This design was run with modified .lib files in place of the original ASAP7 PDK's. Gate delays, capacitances and power were changed (see the excerpt below), so these are not the results of the original ASAP7. The PDK's .lef, .gds and wire RC files are unchanged.

===== src/rtl/game_pkg.sv =====
// Shared definitions for the game pacing controller and its neighbours.
package game_pkg;

    typedef enum logic [1:0] {
        ST_IDLE  = 2'b00,
        ST_RUN   = 2'b01,
        ST_PAUSE = 2'b10,
        ST_OVER  = 2'b11
    } state_e;

    localparam logic [1:0] LEVEL_MAX = 2'd3;

    // Divider rate select: level 0 is the slowest (ratio 8), level 3 the fastest (ratio 1).
    function automatic logic [1:0] level_to_rate(input logic [1:0] lvl);
        return ~lvl;
    endfunction

endpackage


===== src/rtl/tick_prescaler.sv =====
// Free-running prescaler with terminal compare; tick is the raw terminal-count strobe.
module tick_prescaler #(
    parameter int unsigned CNT_W = 32
) (
    input  logic             clk,
    input  logic             rst_n,
    input  logic             en,
    input  logic             clr,
    input  logic [CNT_W-1:0] limit,
    output logic             tick
);

    logic [CNT_W-1:0] cnt_q, cnt_d;

    // Left combinational so the owner registers tick and the step count on the same edge.
    assign tick = en && (cnt_q == limit - CNT_W'(1));

    // Clear wins over counting, but does not suppress a terminal tick in the same cycle.
    always_comb begin
        cnt_d = cnt_q;
        if (clr) begin
            cnt_d = '0;
        end else if (tick) begin
            cnt_d = '0;
        end else if (en) begin
            cnt_d = cnt_q + CNT_W'(1);
        end
    end

    // Counter register.
    always_ff @(posedge clk or negedge rst_n) begin
        if (!rst_n) begin
            cnt_q <= '0;
        end else begin
            cnt_q <= cnt_d;
        end
    end

endmodule


===== src/rtl/game_speed_ctrl.sv =====
// Game pacing controller: run/pause/over sequencing, speed level, divider select and step tick.
module game_speed_ctrl
    import game_pkg::*;
#(
    parameter int unsigned BASE_DIV = 1250_0000,
    parameter int unsigned CNT_W    = 32,
    parameter int unsigned STEP_W   = 16
) (
    input  logic              clk,
    input  logic              rst_n,
    input  logic              start,
    input  logic              pause,
    input  logic              level_up,
    input  logic              game_over,
    output logic [1:0]        clk_rate,
    output logic              tick,
    output logic [1:0]        level,
    output logic [1:0]        state,
    output logic [STEP_W-1:0] steps
);

    state_e            state_q, state_d;
    logic [1:0]        level_q, level_d;
    logic [1:0]        rate_q;
    logic              tick_q;
    logic [STEP_W-1:0] steps_q, steps_d;
    logic              restart, cnt_en, cnt_clr, lvl_inc;
    logic              term;
    logic [CNT_W-1:0]  limit;

    // rate_q is ~level delayed by one cycle, so the shift amount is 3 - level.
    assign limit = CNT_W'(BASE_DIV) << rate_q;

    tick_prescaler #(
        .CNT_W (CNT_W)
    ) u_prescaler (
        .clk   (clk),
        .rst_n (rst_n),
        .en    (cnt_en),
        .clr   (cnt_clr),
        .limit (limit),
        .tick  (term)
    );

    // State register.
    always_ff @(posedge clk or negedge rst_n) begin
        if (!rst_n) begin
            state_q <= ST_IDLE;
        end else begin
            state_q <= state_d;
        end
    end

    // Next state; priority game_over > start > pause.
    always_comb begin
        state_d = state_q;
        unique case (state_q)
            ST_IDLE: begin
                if (start) state_d = ST_RUN;
            end
            ST_RUN: begin
                if (game_over)  state_d = ST_OVER;
                else if (start) state_d = ST_RUN;
                else if (pause) state_d = ST_PAUSE;
            end
            ST_PAUSE: begin
                if (game_over)  state_d = ST_OVER;
                else if (start) state_d = ST_RUN;
                else if (pause) state_d = ST_RUN;
            end
            ST_OVER: begin
                if (start) state_d = ST_RUN;
            end
            default: state_d = ST_IDLE;
        endcase
    end

    // Control decode: only the highest-priority input legal in this state takes effect.
    always_comb begin
        restart = 1'b0;
        cnt_en  = 1'b0;
        cnt_clr = 1'b0;
        lvl_inc = 1'b0;
        unique case (state_q)
            ST_IDLE, ST_OVER: begin
                restart = start;
            end
            ST_RUN: begin
                if (game_over) begin
                    restart = 1'b0;
                end else if (start) begin
                    restart = 1'b1;
                end else if (!pause) begin
                    // Saturated level_up falls through to plain counting.
                    cnt_en = 1'b1;
                    if (level_up && (level_q != LEVEL_MAX)) begin
                        lvl_inc = 1'b1;
                        cnt_clr = 1'b1;
                    end
                end
            end
            ST_PAUSE: begin
                restart = !game_over && start;
            end
            default: restart = 1'b0;
        endcase
        if (restart) cnt_clr = 1'b1;
    end

    // Level and step counter next values.
    always_comb begin
        level_d = level_q;
        steps_d = steps_q;
        if (restart) begin
            level_d = '0;
            steps_d = '0;
        end else begin
            if (lvl_inc) level_d = level_q + 2'd1;
            if (term)    steps_d = steps_q + STEP_W'(1);
        end
    end

    // Registered outputs.
    always_ff @(posedge clk or negedge rst_n) begin
        if (!rst_n) begin
            level_q <= '0;
            rate_q  <= 2'b11;
            tick_q  <= 1'b0;
            steps_q <= '0;
        end else begin
            level_q <= level_d;
            rate_q  <= level_to_rate(level_q);
            tick_q  <= term;
            steps_q <= steps_d;
        end
    end

    assign clk_rate = rate_q;
    assign tick     = tick_q;
    assign level    = level_q;
    assign state    = state_q;
    assign steps    = steps_q;

endmodule


===== config.mk =====
export PLATFORM = asap7
export DESIGN_NAME = game_speed_ctrl
export DESIGN_NICKNAME = d
export VERILOG_FILES = /design/src/rtl/game_pkg.sv /design/src/rtl/tick_prescaler.sv /design/src/rtl/game_speed_ctrl.sv
export SDC_FILE = /design/constraint.sdc
export NUM_CORES = 1
export LEC_CHECK = 0
export BUFFER_PORTS_ARGS = -buffer_cell BUFx2_ASAP7_75t_R
export CAP_MARGIN = 5
export CORE_MARGIN = 1
export CORE_UTILIZATION = 55
export CORNER = TC
export CTS_CLUSTER_SIZE = 12
export DETAILED_ROUTE_END_ITERATION = 10
export GPL_TIMING_DRIVEN = 0
export PLACE_DENSITY = 0.76
export SLEW_MARGIN = 25
export SYNTH_ARGS = -nofsm -noshare
export SYNTH_HDL_FRONTEND = slang
export SYNTH_SLANG_ARGS = --single-unit
export TC_NLDM_LIB_FILES = /design/modified/asap7sc7p5t_AO_RVT_TT_nldm_211120.lib /design/modified/asap7sc7p5t_INVBUF_RVT_TT_nldm_220122.lib /design/modified/asap7sc7p5t_OA_RVT_TT_nldm_211120.lib /design/modified/asap7sc7p5t_SIMPLE_RVT_TT_nldm_211120.lib /design/modified/asap7sc7p5t_SEQ_RVT_TT_nldm_220123.lib

===== constraint.sdc =====
# times in ps, capacitances in fF
create_clock -name clk -period 414 [get_ports clk]
set_clock_uncertainty 20 [all_clocks]
set_input_delay 20.7 -clock clk [delete_from_list [all_inputs] [get_ports clk]]
set_output_delay 20.7 -clock clk [all_outputs]
set_load 2 [all_outputs]

===== asap7_excerpts/config.mk =====
# Excerpt of asap7/config.mk
# A value set with ?= is a default, which the design's own settings replace.
export DONT_USE_CELLS          = *x1p*_ASAP7* *xp*_ASAP7*
export DONT_USE_CELLS          += SDF* ICG*
export MIN_ROUTING_LAYER       ?= M2
export MIN_CLK_ROUTING_LAYER   ?= M4
export MAX_ROUTING_LAYER       ?= M7

===== asap7_excerpts/tech.lef =====
# Excerpt of asap7/lef/asap7_tech_1x_201209.lef
LAYER M1
  TYPE ROUTING ;
  DIRECTION VERTICAL ;
  PITCH 0.036 ;
  WIDTH 0.018 ;
END M1
LAYER M2
  TYPE ROUTING ;
  DIRECTION HORIZONTAL ;
  WIDTH 0.018 ;
  PITCH 0.045 0.036 ;
END M2
LAYER M3
  TYPE ROUTING ;
  DIRECTION VERTICAL ;
  PITCH 0.036 ;
  WIDTH 0.018 ;
END M3
LAYER M4
  TYPE ROUTING ;
  DIRECTION HORIZONTAL ;
  PITCH 0.048 ;
  WIDTH 0.024 ;
END M4
LAYER M5
  TYPE ROUTING ;
  DIRECTION VERTICAL ;
  PITCH 0.048 ;
  WIDTH 0.024 ;
END M5
LAYER M6
  TYPE ROUTING ;
  DIRECTION HORIZONTAL ;
  PITCH 0.064 ;
  WIDTH 0.032 ;
END M6
LAYER M7
  TYPE ROUTING ;
  DIRECTION VERTICAL ;
  PITCH 0.064 ;
  WIDTH 0.032 ;
  TYPE ROUTING ;
  DIRECTION VERTICAL ;
END M7
# Excerpt of asap7/lef/asap7sc7p5t_28_R_1x_220121a.lef
SITE asap7sc7p5t
  CLASS CORE ;
  SIZE 0.054 BY 0.270 ;
END asap7sc7p5t

===== asap7_excerpts/setRC.tcl =====
# Excerpt of asap7/setRC.tcl
# kohm/um and fF/um, for estimates until the routed wires are extracted.
set_layer_rc -layer M2 -resistance 4.62311E-02 -capacitance 1.84542E-01
set_layer_rc -layer M3 -resistance 3.63251E-02 -capacitance 1.53955E-01
set_layer_rc -layer M4 -resistance 2.03083E-02 -capacitance 1.89434E-01
set_layer_rc -layer M5 -resistance 1.93005E-02 -capacitance 1.71593E-01
set_layer_rc -layer M6 -resistance 1.18619E-02 -capacitance 1.76146E-01
set_layer_rc -layer M7 -resistance 1.25311E-02 -capacitance 1.47030E-01
set_wire_rc -signal -resistance 3.23151E-02 -capacitance 1.73323E-01
set_wire_rc -clock -resistance 5.13971E-02 -capacitance 1.44549E-01

===== asap7_excerpts/modified/cells.lib =====
/* modified .lib: these are not the original PDK's values */
/* An excerpt, not the whole library; the values are the modified ones that the flow read. Cells:
   for some kinds of gate, the type with the most instances after synthesis (run 1). It also covers
   part of the worst setup path after layout (run 1). Some of that path's arcs have their delay
   table, with only the index points near the path's slews and loads. Where several tables fit an
   arc's edges, the slowest sets its delay; tables that set no delay on this path are left out.
   Further tables are examples, with their first few index points only. All files have the units and
   conditions of the first. Other cells, attributes and tables are omitted. */
/* /design/modified/asap7sc7p5t_AO_RVT_TT_nldm_211120.lib (modified) */
library (asap7sc7p5t_AO_RVT_TT_nldm_211120) {
  delay_model : table_lookup;
  capacitive_load_unit (1,ff);
  leakage_power_unit : "1pW";
  time_unit : "1ps";
  voltage_unit : "1V";
  nom_voltage : 0.7;
  lu_table_template (delay_template_7x7_x1) {
    variable_1 : input_net_transition;
    variable_2 : total_output_net_capacitance;
  }
  cell (AO21x1_ASAP7_75t_R) {
    area : 0.08748;
    leakage_power () {
      value : 237.813;
    }
    pin (Y) {
      direction : output;
      function : "(A1 * A2) + (B)";
      max_capacitance : 46.08;
    }
    pin (A1) {
      direction : input;
      capacitance : 0.539344;
      rise_capacitance : 0.539344;
      fall_capacitance : 0.531055;
    }
    pin (A2) {
      direction : input;
      capacitance : 0.552919;
      rise_capacitance : 0.552919;
      fall_capacitance : 0.552522;
    }
    pin (B) {
      direction : input;
      capacitance : 0.553615;
      rise_capacitance : 0.547575;
      fall_capacitance : 0.553615;
    }
  }
  cell (AO21x2_ASAP7_75t_R) {
    area : 0.10206;
    pin (Y) {
      direction : output;
      function : "(A1 * A2) + (B)";
      max_capacitance : 92.16;
      timing () {
        related_pin : "B";
        timing_sense : positive_unate;
        timing_type : combinational;
        when : "(!A1 * A2)";
        cell_fall (delay_template_7x7_x1) {
          index_1 ("5, 10");
          index_2 ("1.44, 2.88");
          values ( \
            "22.0716, 25.1028", \
            "23.1677, 26.1978" \
          );
        }
      }
    }
    pin (A1) {
      direction : input;
      capacitance : 0.539649;
      rise_capacitance : 0.539649;
      fall_capacitance : 0.532303;
    }
    pin (A2) {
      direction : input;
      capacitance : 0.554646;
      rise_capacitance : 0.554646;
      fall_capacitance : 0.554256;
    }
    pin (B) {
      direction : input;
      capacitance : 0.555273;
      rise_capacitance : 0.54825;
      fall_capacitance : 0.555273;
    }
  }
}
/* /design/modified/asap7sc7p5t_INVBUF_RVT_TT_nldm_220122.lib (modified) */
library (asap7sc7p5t_INVBUF_RVT_TT_nldm_211120) {
  lu_table_template (delay_template_7x7_x1) {
    variable_1 : input_net_transition;
    variable_2 : total_output_net_capacitance;
  }
  cell (BUFx2_ASAP7_75t_R) {
    area : 0.0729;
    leakage_power () {
      value : 304.23;
    }
    pin (Y) {
      direction : output;
      function : "A";
      max_capacitance : 92.16;
    }
    pin (A) {
      direction : input;
      capacitance : 0.539622;
      rise_capacitance : 0.539622;
      fall_capacitance : 0.539572;
    }
  }
  cell (BUFx6f_ASAP7_75t_R) {
    area : 0.1458;
    pin (Y) {
      direction : output;
      function : "A";
      max_capacitance : 184.32;
      timing () {
        related_pin : "A";
        timing_sense : positive_unate;
        timing_type : combinational;
        cell_fall (delay_template_7x7_x1) {
          index_1 ("10, 20, 40");
          index_2 ("2.88, 5.76");
          values ( \
            "13.2644, 14.9521", \
            "15.9453, 17.6092", \
            "20.4553, 22.2017" \
          );
        }
      }
    }
    pin (A) {
      direction : input;
      capacitance : 1.2149;
      rise_capacitance : 1.21371;
      fall_capacitance : 1.2149;
    }
  }
  cell (INVx1_ASAP7_75t_R) {
    area : 0.04374;
    leakage_power () {
      value : 109.48;
    }
    pin (Y) {
      direction : output;
      function : "!A";
      max_capacitance : 46.08;
      timing () {
        related_pin : "A";
        timing_sense : negative_unate;
        timing_type : combinational;
        cell_rise (delay_template_7x7_x1) {
          index_1 ("5, 10, 20");
          index_2 ("0.72, 1.44, 2.88");
          values ( \
            "5.73293, 8.16824, 12.9277", \
            "7.22047, 9.6412, 14.3697", \
            "9.62236, 12.6729, 17.5666" \
          );
        }
      }
    }
    pin (A) {
      direction : input;
      capacitance : 0.588932;
      rise_capacitance : 0.588932;
      fall_capacitance : 0.588665;
    }
  }
}
/* /design/modified/asap7sc7p5t_OA_RVT_TT_nldm_211120.lib (modified) */
library (asap7sc7p5t_OA_RVT_TT_nldm_211120) {
  lu_table_template (delay_template_7x7_x1) {
    variable_1 : input_net_transition;
    variable_2 : total_output_net_capacitance;
  }
  cell (OA211x2_ASAP7_75t_R) {
    area : 0.11664;
    pin (Y) {
      direction : output;
      function : "(A1 * B * C) + (A2 * B * C)";
      max_capacitance : 92.16;
      timing () {
        related_pin : "A1";
        timing_sense : positive_unate;
        timing_type : combinational;
        cell_fall (delay_template_7x7_x1) {
          index_1 ("5, 10");
          index_2 ("1.44, 2.88, 5.76");
          values ( \
            "23.1365, 26.0284, 30.682", \
            "24.0197, 26.89, 31.5292" \
          );
        }
      }
    }
    pin (A1) {
      direction : input;
      capacitance : 0.575949;
      rise_capacitance : 0.570085;
      fall_capacitance : 0.575949;
    }
    pin (A2) {
      direction : input;
      capacitance : 0.609951;
      rise_capacitance : 0.609648;
      fall_capacitance : 0.609951;
    }
    pin (B) {
      direction : input;
      capacitance : 0.464698;
      rise_capacitance : 0.464698;
      fall_capacitance : 0.457308;
    }
    pin (C) {
      direction : input;
      capacitance : 0.477256;
      rise_capacitance : 0.477256;
      fall_capacitance : 0.46711;
    }
  }
  cell (OAI21x1_ASAP7_75t_R) {
    area : 0.11664;
    leakage_power () {
      value : 263.36;
    }
    pin (Y) {
      direction : output;
      function : "(!A1 * !A2) + (!B)";
      max_capacitance : 46.08;
    }
    pin (A1) {
      direction : input;
      capacitance : 1.31263;
      rise_capacitance : 1.31263;
      fall_capacitance : 1.29452;
    }
    pin (A2) {
      direction : input;
      capacitance : 1.12395;
      rise_capacitance : 1.12395;
      fall_capacitance : 1.12386;
    }
    pin (B) {
      direction : input;
      capacitance : 1.47581;
      rise_capacitance : 1.47329;
      fall_capacitance : 1.47581;
    }
  }
}
/* /design/modified/asap7sc7p5t_SIMPLE_RVT_TT_nldm_211120.lib (modified) */
library (asap7sc7p5t_SIMPLE_RVT_TT_nldm_211120) {
  lu_table_template (delay_template_7x7_x1) {
    variable_1 : input_net_transition;
    variable_2 : total_output_net_capacitance;
  }
  power_lut_template (power_template_7x7_x1) {
    variable_1 : input_transition_time;
    variable_2 : total_output_net_capacitance;
  }
  cell (AND2x2_ASAP7_75t_R) {
    area : 0.08748;
    leakage_power () {
      value : 316.048;
    }
    pin (Y) {
      direction : output;
      function : "(A * B)";
      max_capacitance : 92.16;
      timing () {
        related_pin : "A";
        timing_sense : positive_unate;
        timing_type : combinational;
        cell_rise (delay_template_7x7_x1) {
          index_1 ("5, 10");
          index_2 ("1.44, 2.88, 5.76");
          values ( \
            "10.3994, 12.3171, 15.6488", \
            "11.0477, 12.9596, 16.3041" \
          );
        }
      }
    }
    pin (A) {
      direction : input;
      capacitance : 0.570325;
      rise_capacitance : 0.570325;
      fall_capacitance : 0.554722;
    }
    pin (B) {
      direction : input;
      capacitance : 0.62106;
      rise_capacitance : 0.620709;
      fall_capacitance : 0.62106;
    }
  }
  cell (NAND2x1_ASAP7_75t_R) {
    area : 0.08748;
    leakage_power () {
      value : 252.722;
    }
    pin (Y) {
      direction : output;
      function : "(!A) + (!B)";
      max_capacitance : 46.08;
      timing () {
        related_pin : "A";
        timing_sense : negative_unate;
        timing_type : combinational;
        cell_rise (delay_template_7x7_x1) {
          index_1 ("5, 10, 20");
          index_2 ("0.72, 1.44, 2.88");
          values ( \
            "7.26397, 9.33891, 13.386", \
            "8.46475, 10.6078, 14.6413", \
            "11.0255, 13.1281, 17.2117" \
          );
        }
      }
    }
    pin (A) {
      direction : input;
      capacitance : 0.831754;
      rise_capacitance : 0.831754;
      fall_capacitance : 0.801336;
    }
    pin (B) {
      direction : input;
      capacitance : 0.831878;
      rise_capacitance : 0.830628;
      fall_capacitance : 0.831878;
    }
  }
  cell (NOR2x1_ASAP7_75t_R) {
    area : 0.08748;
    leakage_power () {
      value : 141.148;
    }
    pin (Y) {
      direction : output;
      function : "(!A * !B)";
      max_capacitance : 46.08;
      timing () {
        related_pin : "A";
        timing_sense : negative_unate;
        timing_type : combinational;
        cell_rise (delay_template_7x7_x1) {
          index_1 ("5, 10");
          index_2 ("0.72, 1.44");
          values ( \
            "5.98252, 7.79102", \
            "6.95173, 8.77451" \
          );
        }
      }
    }
    pin (A) {
      direction : input;
      capacitance : 1.1816;
      rise_capacitance : 1.13722;
      fall_capacitance : 1.1816;
    }
    pin (B) {
      direction : input;
      capacitance : 1.20027;
      rise_capacitance : 1.20027;
      fall_capacitance : 1.19736;
    }
  }
  cell (OR3x1_ASAP7_75t_R) {
    area : 0.08748;
    leakage_power () {
      value : 218.318;
    }
    pin (Y) {
      direction : output;
      function : "(A) + (B) + (C)";
      max_capacitance : 46.08;
      internal_power () {
        related_pin : "C";
        rise_power (power_template_7x7_x1) {
          index_1 ("5, 10, 20");
          index_2 ("0.72, 1.44, 2.88");
          values ( \
            "0.0869386, 0.090576, 0.0937143", \
            "0.0837331, 0.087303, 0.0910107", \
            "0.0803967, 0.0831881, 0.0862386" \
          );
        }
      }
    }
    pin (A) {
      direction : input;
      capacitance : 0.561934;
      rise_capacitance : 0.561934;
      fall_capacitance : 0.559941;
    }
    pin (B) {
      direction : input;
      capacitance : 0.525409;
      rise_capacitance : 0.514656;
      fall_capacitance : 0.525409;
    }
    pin (C) {
      direction : input;
      capacitance : 0.525681;
      rise_capacitance : 0.513924;
      fall_capacitance : 0.525681;
    }
  }
  cell (OR4x1_ASAP7_75t_R) {
    area : 0.10206;
    pin (Y) {
      direction : output;
      function : "(A) + (B) + (C) + (D)";
      max_capacitance : 46.08;
      timing () {
        related_pin : "A";
        timing_sense : positive_unate;
        timing_type : combinational;
        cell_fall (delay_template_7x7_x1) {
          index_1 ("10, 20");
          index_2 ("0.72, 1.44");
          values ( \
            "23.432, 26.3622", \
            "25.1097, 28.0464" \
          );
        }
      }
    }
    pin (A) {
      direction : input;
      capacitance : 0.566366;
      rise_capacitance : 0.566366;
      fall_capacitance : 0.562873;
    }
    pin (B) {
      direction : input;
      capacitance : 0.524262;
      rise_capacitance : 0.51402;
      fall_capacitance : 0.524262;
    }
    pin (C) {
      direction : input;
      capacitance : 0.520388;
      rise_capacitance : 0.510178;
      fall_capacitance : 0.520388;
    }
    pin (D) {
      direction : input;
      capacitance : 0.53887;
      rise_capacitance : 0.527052;
      fall_capacitance : 0.53887;
    }
  }
  cell (TIEHIx1_ASAP7_75t_R) {
    area : 0.04374;
    leakage_power () {
      value : 1.90273;
    }
    pin (H) {
      direction : output;
      function : "1";
    }
  }
  cell (XNOR2x2_ASAP7_75t_R) {
    area : 0.16038;
    leakage_power () {
      value : 541.67;
    }
    pin (Y) {
      direction : output;
      function : "(A * B) + (!A * !B)";
      max_capacitance : 92.16;
      timing () {
        related_pin : "A";
        timing_sense : positive_unate;
        timing_type : combinational;
        when : "B";
        cell_rise (delay_template_7x7_x1) {
          index_1 ("5, 10");
          index_2 ("1.44, 2.88");
          values ( \
            "16.7581, 19.5862", \
            "17.6417, 20.4695" \
          );
        }
      }
      internal_power () {
        related_pin : "B";
        when : "!A";
        rise_power (power_template_7x7_x1) {
          index_1 ("5, 10");
          index_2 ("1.44, 2.88, 5.76");
          values ( \
            "0.509279, 0.51743, 0.52544", \
            "0.505161, 0.512975, 0.520692" \
          );
        }
      }
    }
    pin (A) {
      direction : input;
      capacitance : 0.826757;
      rise_capacitance : 0.823134;
      fall_capacitance : 0.826757;
    }
    pin (B) {
      direction : input;
      capacitance : 0.799296;
      rise_capacitance : 0.799296;
      fall_capacitance : 0.710404;
    }
  }
}
/* /design/modified/asap7sc7p5t_SEQ_RVT_TT_nldm_220123.lib (modified) */
library (asap7sc7p5t_SEQ_RVT_TT_nldm_220123) {
  lu_table_template (delay_template_7x7) {
    variable_1 : input_net_transition;
    variable_2 : total_output_net_capacitance;
  }
  power_lut_template (passive_power_template_7x1) {
    variable_1 : input_transition_time;
  }
  cell (DFFASRHQNx1_ASAP7_75t_R) {
    area : 0.37908;
    leakage_power () {
      value : 490.543;
    }
    pin (QN) {
      direction : output;
      function : "IQN";
      max_capacitance : 46.08;
      timing () {
        related_pin : "CLK";
        timing_sense : non_unate;
        timing_type : rising_edge;
        cell_fall (delay_template_7x7) {
          index_1 ("20, 40, 80");
          index_2 ("0.72, 1.44");
          values ( \
            "51.6467, 56.8952", \
            "56.7389, 61.9937", \
            "64.1179, 69.3901" \
          );
        }
      }
    }
    pin (CLK) {
      direction : input;
      capacitance : 0.453641;
      rise_capacitance : 0.453641;
      fall_capacitance : 0.451874;
      internal_power () {
        when : "(!D * !RESETN * !SETN * !QN)";
        rise_power (passive_power_template_7x1) {
          index_1 ("5, 10, 20");
          values ( \
            "0.240313, 0.237697, 0.233305" \
          );
        }
      }
    }
    pin (D) {
      direction : input;
      capacitance : 0.550445;
      rise_capacitance : 0.550445;
      fall_capacitance : 0.54758;
    }
    pin (RESETN) {
      direction : input;
      capacitance : 0.724994;
      rise_capacitance : 0.724994;
      fall_capacitance : 0.722578;
    }
    pin (SETN) {
      direction : input;
      capacitance : 1.05786;
      rise_capacitance : 1.0557;
      fall_capacitance : 1.05786;
    }
    ff (IQN,IQNN) {
      clear : "!SETN";
      clocked_on : "CLK";
      next_state : "!D";
      preset : "!RESETN";
    }
  }
}

Results with the modified .lib:
# --- Word-level counts from Yosys, hierarchy flattened ---
# Index checks and enable logic that the tools add are counted.
word_totals:
  reg_bits: 55
  output_inout_bits: 23
classes:
  shifts: 1
  muxes: 28
  n_reduce_logical: 10
  bitwise_logic: 1
  n_addsub: 4
  n_eq_ne: 8
ops:
  columns: ["op", "count"]
  rows:
  - ["32-bit 2-to-1 mux", 3]
  - ["32-bit by 1-bit adder with 32-bit output, second input constant", 1]
  - ["32-bit == test", 1]
  - ["16-bit 2-to-1 mux", 2]
  - ["24-bit by 2-bit left shift with 32-bit output, first input constant", 1]
  - ["32-bit by 1-bit subtractor with 32-bit output, second input constant", 1]
  - ["2-bit 2-to-1 mux", 9]
  - ["16-bit by 1-bit adder with 16-bit output, second input constant", 1]
  - ["1-bit 2-to-1 mux", 12]
  - ["4-bit != test, second input constant", 2]
  - ["2-bit one-hot mux with 3 select lines", 1]
  - ["2-bit == test, second input constant", 2]
  - ["2-bit nonzero test", 2]
  - ["1-bit logical AND", 3]
  - ["1-bit one-hot mux with 3 select lines", 1]
  - ["3-bit AND reduction", 1]
  - ["3-bit nonzero test", 1]
  - ["2-bit by 1-bit adder with 2-bit output, second input constant", 1]
  - ["2-bit by 1-bit == test with 1-bit output, second input constant", 1]
  - ["2-bit logical NOT", 1]
  - ["2-bit by 1-bit != test with 1-bit output, second input constant", 1]
  - ["2-bit != test, second input constant", 1]
  - ["2-bit NOT", 1]
  - ["2-bit OR reduction", 1]
  - ["1-bit logical NOT", 1]

# --- Logic depth before layout (Yosys ltp) ---
# Gate-level depths: netlist (run 1).
logic_depth:
  depth_word: 9
  mapped_depth: 9

# --- Hierarchy ---
# A second synthesis (run 1) with hierarchy kept.
unflattened:
  hier_cells: 545
  area_unflattened_um2: 68.963
modules_own_cells:
  columns: ["mod", "instances", "cells_per_inst", "area_each_um2"]
  rows:
  - ["tick_prescaler", 1, 396, 48.843]
  - ["game_speed_ctrl", 1, 149, 20.120]

# --- Worst setup path before layout (run 1) ---
# Ideal clock, no wire load.
synth_path:
  path_type: "register to register"
  startpoint: "reg state_q[0], in the netlist state[0]"
  endpoint: "reg steps_q[10], in the netlist steps[10]"
  setup_slack_ps: 129.4
  required_ps: 386.8
  setup_ps: 7.2
  arrival_ps: 257.3
  path_stages_with_launch: 10
  cell_sequence: "DFFASRHQNx1 > BUFx6f > OR3x1 > OR3x1 > OR5x1 > OR4x1 > OR5x1 > BUFx6f > OA211x2 > AO21x2"
synth_between:
  elab_chain_cells: 4
  elab_cells_between_ends: 10
  classes_between: "eq/ne: 3; mux: 3; reduce/logical: 4"
synth_lines:
  columns: ["element", "line_no", "source"]
  rows:
  - ["start, declared", "game_speed_ctrl.sv:22", "state_e state_q, state_d;"]
  - ["start signal, assigned", "game_speed_ctrl.sv:50", "state_q <= state_d;"]
  - ["2-bit == test (tied with other cells)", "game_speed_ctrl.sv:84", "unique case (state_q)"]
  - ["2-bit OR reduction (no line) / 1-bit 2-to-1 mux (equally long branches)", null, null]
  - ["1-bit one-hot mux with 3 select lines / 1-bit logical AND (equally long branches)", "game_speed_ctrl.sv:84, tick_prescaler.sv:16", null]
  - ["16-bit 2-to-1 mux / 2-bit nonzero test (equally long branches)", null, null]
  - ["end signal, assigned", "game_speed_ctrl.sv:134", "steps_q <= steps_d;"]
  - ["end, declared", "game_speed_ctrl.sv:26", "logic [STEP_W-1:0] steps_q, steps_d;"]
# Parallel ways exist; a longest one is shown, timed or not.
# A chain may end at the register's enable or synchronous reset.

# --- Worst setup path in the final report (run 1) ---
# Ends and elaborated chain as after synthesis.

# --- The excerpt's cells in the synthesized netlist (run 1) ---
synth_cells_by_type:
  columns: ["lib_cell", "count", "area_um2"]
  rows:
  - ["DFFASRHQNx1", 55, 20.849]
  - ["INVx1", 39, 1.706]
  - ["OR3x1", 29, 2.537]
  - ["AND2x2", 24, 2.100]
  - ["OR4x1", 17, 1.735]
  - ["NOR2x1", 17, 1.487]
  - ["AO21x1", 16, 1.400]
  - ["XNOR2x2", 14, 2.245]
  - ["NAND2x1", 14, 1.225]
  - ["OAI21x1", 13, 1.516]
  - ["BUFx2", 10, 0.729]
  - ["OA211x2", 5, 0.583]
  - ["BUFx6f", 3, 0.437]
  - ["AO21x2", 1, 0.102]
  - ["TIEHIx1", 1, 0.044]
  - ["other types (17)", 93, 10.264]
  - ["total", 351, 48.960]

# --- Slew, load and delay along the final worst setup path (run 1) ---
# Extracted parasitics: loads include the wires, and delays are computed at the effective capacitance, not at the whole load.
layout_path_start:
  path_type: "register to register"
  launch_clk_at_ps: 42.9
layout_arcs:
  columns: ["lib_cell", "arc", "edges", "wire_delay_in_ps", "input_slew_ps", "fanout", "output_load_fF", "cell_delay_ps", "out_arrival_ps"]
  rows:
  - ["DFFASRHQNx1", "CLK to QN", "rise to fall", 0.0, 36.4, 1, 1.26, 59.7, 102.7]
  - ["BUFx6f", "A to Y", "fall to fall", 0.1, 23.4, 6, 5.45, 18.1, 120.8]
  - ["OR3x1", "C to Y", "fall to fall", 0.4, 8.7, 2, 1.40, 23.1, 144.3]
  - ["OR3x1", "C to Y", "fall to fall", 0.1, 12.1, 1, 1.58, 24.1, 168.5]
  - ["OR5x1", "E to Y", "fall to fall", 0.4, 13.1, 1, 0.61, 33.4, 202.3]
  - ["OR4x1", "A to Y", "fall to fall", 0.0, 10.8, 1, 0.71, 23.5, 225.9]
  - ["OR5x1", "D to Y", "fall to fall", 0.1, 9.9, 1, 1.38, 35.9, 261.9]
  - ["BUFx6f", "A to Y", "fall to fall", 0.1, 15.3, 5, 5.58, 15.9, 277.9]
  - ["OA211x2", "A1 to Y", "fall to fall", 0.9, 9.2, 1, 0.64, 22.3, 301.2]
  - ["AO21x2", "B to Y", "fall to fall", 0.1, 9.3, 1, 0.63, 21.3, 322.5]
layout_path_end:
  arrival_ps: 322.5
  required_ps: 437.0
  setup_slack_ps: 114.4

Results with the modified .lib:
==> results of run 1 <==
-- Yosys cell counts --
library cell / number / share of area
AND4x1: 5 / 0.010
DFFASRHQNx1: 55 / 0.43
AOI22x1: 3 / 0.0089
OAI22x1: 1 / 0.0030
AOI21x1: 4 / 0.0095
XNOR2x2: 14 / 0.046
AO22x1: 4 / 0.011
BUFx6f: 3 / 0.0089
NOR3x1: 1 / 0.0033
OR4x2: 1 / 0.0024
INVx2: 3 / 0.0036
AO32x1: 1 / 0.0024
OAI21x1: 13 / 0.031
AO21x1: 16 / 0.029
NAND3x1: 2 / 0.0066
AND5x1: 4 / 0.0095
XOR2x2: 11 / 0.036
INVx1: 39 / 0.035
AO21x2: 1 / 0.0021
OR5x1: 9 / 0.021
OA211x2: 5 / 0.012
NOR2x1: 17 / 0.030
NAND2x1: 14 / 0.025
TIEHIx1: 1 / 0.00089
OR2x2: 9 / 0.016
OR4x1: 17 / 0.035
OR3x1: 29 / 0.052
AND2x2: 24 / 0.043
AND3x1: 22 / 0.039
BUFx2: 10 / 0.015
OA21x2: 11 / 0.023
BUFx3: 2 / 0.0036
-- worst reg2reg max path, stage by stage (launching register included) --
cell         delay [ps]
DFFASRHQNx1          60
BUFx6f               18
OR3x1                23
OR3x1                24
OR5x1                34
OR4x1                24
OR5x1                36
BUFx6f               16
OA211x2              23
AO21x2               21
-- per-stage QoR --
stage / hold slack [ps] / setup WS, ps / utilization / power, mW / area [um^2]
floorplan: -23.30 / 129.4 / - / 0.1299 / 51.32
global placement: 25.04 / 119.4 / 0.6400 / 0.1391 / 55.20
detailed placement: 26.14 / 119.3 / 0.6400 / 0.1393 / 55.20
CTS: 0.6898 / 116.0 / 0.6614 / 0.2500 / 57.05
global route: 0.9931 / 108.7 / 0.6614 / 0.2563 / 57.05
finish: -2.600 / 114.4 / 0.6614 / 0.2492 / 57.05
-- how the worst max path moves through the flow --
| stage | from | to | slack [ps] | depth (start not counted) |
|---|---|---|---|---|
| floorplan | state[0] | steps[10] | 129 | 9 |
| global placement | state[0] | steps[10] | 119 | 9 |
| detailed placement | state[0] | steps[10] | 119 | 9 |
| CTS | state[0] | steps[10] | 116 | 9 |
| global route | state[0] | steps[10] | 109 | 9 |
| finish | state[0] | steps[10] | 114 | 9 |
-- registers in the layout, indices dropped and copies added (netlist names) --
name	cells
u_prescaler.cnt_q	32
steps	16
clk_rate	2
level	2
state	2
tick	1
-- area by class of cell --
| class | instances | area, um^2 | area share |
|---|---|---|---|
| buffer | 15 | 1.341 | 0.02351 |
| sequential | 55 | 20.85 | 0.3654 |
| tap | 68 | 1.983 | 0.03476 |
| multi-input combinational | 238 | 24.84 | 0.4355 |
| inverter | 42 | 1.881 | 0.03297 |
| timing repair buffer | 38 | 2.770 | 0.04856 |
| tie | 55 | 2.406 | 0.04217 |
| clock buffer | 8 | 0.9769 | 0.01712 |
-- metal layers --
layer  up-vias  GRT usage  wire [um]
M1        1350          -          -
M2        1950     0.1983        340
M3         177     0.1810        459
M4          27    0.01803         79
M5           0    0.01586         16
M6           0          0          0
M7           -          0          0
-- logic make-up after synthesis --
| group | after synthesis | share of synthesized area |
|---|---|---|
| simple gates | 154 | 0.2945 |
| buf+inv | 57 | 0.06581 |
| flops | 55 | 0.4258 |
| xor+xnor | 25 | 0.08189 |
| other cells | 1 | 0.0008934 |
| compound gates | 59 | 0.1310 |
-- report_power, final --
group / switching, mW / internal, mW / leakage (nW)
Sequential: 0.00423 / 0.0859 / 13.6
Clock: 0.0484 / 0.0612 / 2.81
Combinational: 0.0275 / 0.0219 / 74.9
==> impl_metrics.json, run 1 <==
{
  "status": "finished with violations",
  "violations": "hold timing",
  "rows": 34,
  "cp-start-kind": "flip-flop",
  "drive_gt1_frac": 0.3104,
  "dieWidth_um": 11.43,
  "cts_buffers": 5,
  "ioPinCount": 29,
  "cp_num_buf_inv": 2,
  "finalNonFillerCells": 519,
  "portBuffers": 26,
  "fin_hold_ws_ps": -2.600,
  "cts_resized": 0,
  "cts_tree": "built",
  "slew_headroom": 0.4253,
  "syn_avg_cell_area_um2": 0.1395,
  "clk_pin_slew_worst_paths_ps": 36,
  "critPathArrivalTime_ps": 323,
  "critPathTopFamily": "simple AND/OR/NAND/NOR gates",
  "dr.pass1.iters": 4,
  "placedCellCount": 499,
  "syn_to_final_growth_pct": 16.53,
  "min_period_ps": 299.6,
  "grt_max_degree": 56,
  "reg2reg_to": "steps[10]",
  "worstMarginPinSlew_ps": 183.9,
  "holdBufCountCts": 12,
  "synth.cell_area_um2": 48.96,
  "period_share": 0.7236,
  "ant_nets": 0,
  "clk_latency_ps": 44,
  "wl_per_cell_um": 1.724,
  "tns_ps": 0,
  "nFillCells": 472,
  "ys_types": 32,
  "critPathKind": "flip-flop to flip-flop",
  "vias": 3504,
  "start_util": 0.5676,
  "reg2reg_from": "state[0]",
  "rsz0062_at_grt": "false",
  "fmax_mhz": 3338,
  "drv_cap": 0,
  "p_leak_nw": 91.32,
  "end_kind": "flip-flop",
  "hpwlAfterDp_um": 655.4,
  "grt_pass1_vias": 3265,
  "grt_pass1_wl_um": 1501,
  "drt_iter0_drc": 83,
  "grt_usage": 0.08508,
  "n_antenna_cell": 0,
  "gp_congestion": 0.5299,
  "viasPerCell": 6.751,
  "cts_setup_buffers": 0,
  "r2r_cells": 9,
  "cts-root-buf": "BUFx2",
  "drv_slew": 0,
  "synthCells": 351,
  "path_max_fanout": 6,
  "cp.required_ps": 437,
  "yosysWarnings": 1,
  "seq_area_frac_synth": 0.4258,
  "dieArea_um2": 130.7,
  "cp_cell_sequence": "BUFx6f -> OR3x1 -> OR3x1 -> OR5x1 -> OR4x1 -> OR5x1 -> BUFx6f -> OA211x2 -> AO21x2",
  "hold_viol": 14,
  "cts_num_sinks": 55,
  "die_h_um": 11.43,
  "htreeDepth": 2,
  "gr-total-overflow": 0,
  "vdd_drop_max_mv": 1.751,
  "pwr_density_cell_nw_per_um2": 4368,
  "drc": 0,
  "finalSetupViolations": 0,
  "core_um2": 86.26,
  "worstHoldPathType": "input pin to async pin",
  "cts_buffer_depth": 2,
  "wl_um": 895,
  "critPathSlowestCell": "DFFASRHQNx1",
  "ys_seq_elements": 55,
  "reg2reg_slack_ps": 114,
  "nNetsFinal": 456,
  "slowest_delay_ps": 60,
  "layout_common_cells": "55 x DFFASRHQNx1, 55 x TIEHIx1, 53 x BUFx2"
}
(Power assumes the default switching activity.)
==> run 2, diff against run 1 <==
Settings changed: PLACE_DENSITY 0.76 to 0.79.
Clock period 414 ps to 273 ps, I/O delays scaled along.
Results with the modified .lib:
==> impl_metrics.json, run 2 (synthesis gave the netlist of run 1 again) <==
{
  "status": "finished with violations",
  "violations": "setup timing",
  "cp_cell_sequence": "OR2x2 -> AO21x1 -> OR5x1 -> OR4x1 -> OR5x1 -> BUFx6f -> OA211x2 -> AO21x2",
  "slowest_delay_ps": 64,
  "dr.pass1.iters": 4,
  "critPathKind": "flip-flop to flip-flop",
  "clk_pin_slew_worst_paths_ps": 36,
  "gr-total-overflow": 0,
  "cp_num_buf_inv": 1,
  "vdd_drop_max_mv": 2.223,
  "min_period_ps": 281.3,
  "ant_nets": 0,
  "cts_num_sinks": 55,
  "dieWidth_um": 11.43,
  "finalSetupViolations": 2,
  "cts_buffers": 5,
  "p_leak_nw": 111.4,
  "grt_max_degree": 54,
  "critPathTopFamily": "simple AND/OR/NAND/NOR gates",
  "hpwlAfterDp_um": 661.3,
  "start_util": 0.5676,
  "layout_common_cells": "56 x BUFx2, 55 x DFFASRHQNx1, 55 x TIEHIx1",
  "htreeDepth": 2,
  "hold_viol": 0,
  "cts_tree": "built",
  "gp_congestion": 0.5849,
  "end_kind": "flip-flop",
  "worstHoldPathType": "input pin to async pin",
  "top_register": "u_prescaler.cnt_q",
  "ioPinCount": 29,
  "cpMostUsedCell": "OR5x1",
  "grt_pass1_vias": 3414,
  "pre_cts_slack_ps": -14.94,
  "largest_reg_flops": 32,
  "wl_per_cell_um": 1.757,
  "rows": 34,
  "n_antenna_cell": 0,
  "fmax_mhz": 3555,
  "drv_slew": 0,
  "rsz0062_at_grt": "true",
  "pwr_density_cell_nw_per_um2": 5959,
  "m4_length_um": 98,
  "final_common_cell": "BUFx2",
  "wl_um": 991,
  "viasPerCell": 6.770,
  "cts_buffer_depth": 2,
  "syn_to_final_growth_pct": 24.86,
  "period_share": 1.030,
  "critPathArrivalTime_ps": 304,
  "grt_pass1_wl_um": 1592,
  "die_h_um": 11.43,
  "vias": 3818,
  "core_um2": 86.26,
  "drv_cap": 0,
  "cts-root-buf": "BUFx2",
  "reg2reg_slack_ps": -8,
  "wl_m2_um": 351,
  "drc": 0,
  "cp.required_ps": 296,
  "path_max_fanout": 5,
  "critPathSlowestCell": "DFFASRHQNx1",
  "finalWorstSetupSlack_ps": -8.306,
  "wl_m3_um": 524,
  "power.total_mw": 0.3643,
  "nNetsFinal": 501,
  "drive_gt1_frac": 0.3790,
  "worstMarginPinSlew_ps": 181.0,
  "dieArea_um2": 130.7,
  "clk_latency_ps": 43,
  "grt_usage": 0.09005,
  "slew_headroom": 0.4343,
  "portBuffers": 26,
  "cp-start-kind": "flip-flop",
  "drt_iter0_drc": 79
}
## run 2: changes by cell type in the layout (fill, tap and decap cells not counted)
cell / change
BUFx10: -3
BUFx2: +3
BUFx3: +38
BUFx6f: +4
BUFx8: +2
INVx1: -1
INVx4: +1
INVx5: +1
NAND2x1: -1
NAND2x2: +1
OR3x1: -1
OR3x2: +1
## run 2: cell type report
class                           instances  area [um^2]
Buffer                                 14        1.502
Clock buffer                            7       0.7144
Clock inverter                          1      0.08748
Fill cell                             428        25.12
Inverter                               42        1.939
Multi-Input combinational cell        238        24.92
Sequential cell                        55        20.85
Tap cell                               68        1.983
Tie cell                               55        2.406
Timing Repair Buffer                   84        6.736
## run 2: power by group
part | internal [mW] | switching (mW)
Combinational | 0.0444 | 0.0466
Sequential | 0.130 | 0.00457
Clock | 0.0649 | 0.0734
## run 2: per-stage QoR
stage               TNS, ps    util  instances  instance area (um^2)  hold slack, ps
global route         -33.09  0.7088        564                 61.13           2.401
CTS                  -20.82  0.6946        551                 59.91           1.872
global placement     -73.46  0.6401        499                 55.21           17.25
floorplan                 0       -        405                 51.34          -30.35
finish               -11.58  0.7088        564                 61.13           3.484
detailed placement   -86.61  0.6401        499                 55.21           17.34
## run 2: timing repair
action	4_1_cts	5_1_grt
setup buffers	24	14
hold buffers	20	0
resized for setup	9	6
pin swaps	9	16
setup endpoints to repair	26	24
hold endpoints to repair	66	0
## run 2: tightest hold or removal path: stages
cell   delay (ps)
BUFx2          10
BUFx2          11
BUFx2          11
BUFx2          11
BUFx2          11
BUFx2          12
BUFx2          16
## run 2: worst paths after layout
check,startpoint,end,cells past startpoint
min in group clk,game_over,u_prescaler.cnt_q[31],7
worst min register to register,level[1],clk_rate[1],0
max in group asynchronous,rst_n,steps[8],7
worst min-delay path,rst_n,clk_rate[1],7
worst max register to register,u_prescaler.cnt_q[20],steps[10],8
worst max-delay path,u_prescaler.cnt_q[20],steps[10],8
## run 2: metal layers
metal,GRT usage,vias to the layer above,part of all wire
M1,-,1440,-
M2,0.2110,2103,0.35
M3,0.1918,246,0.53
M4,0.02074,29,0.099
M5,0.01368,0,0.016
M6,0,0,0
M7,0,-,0
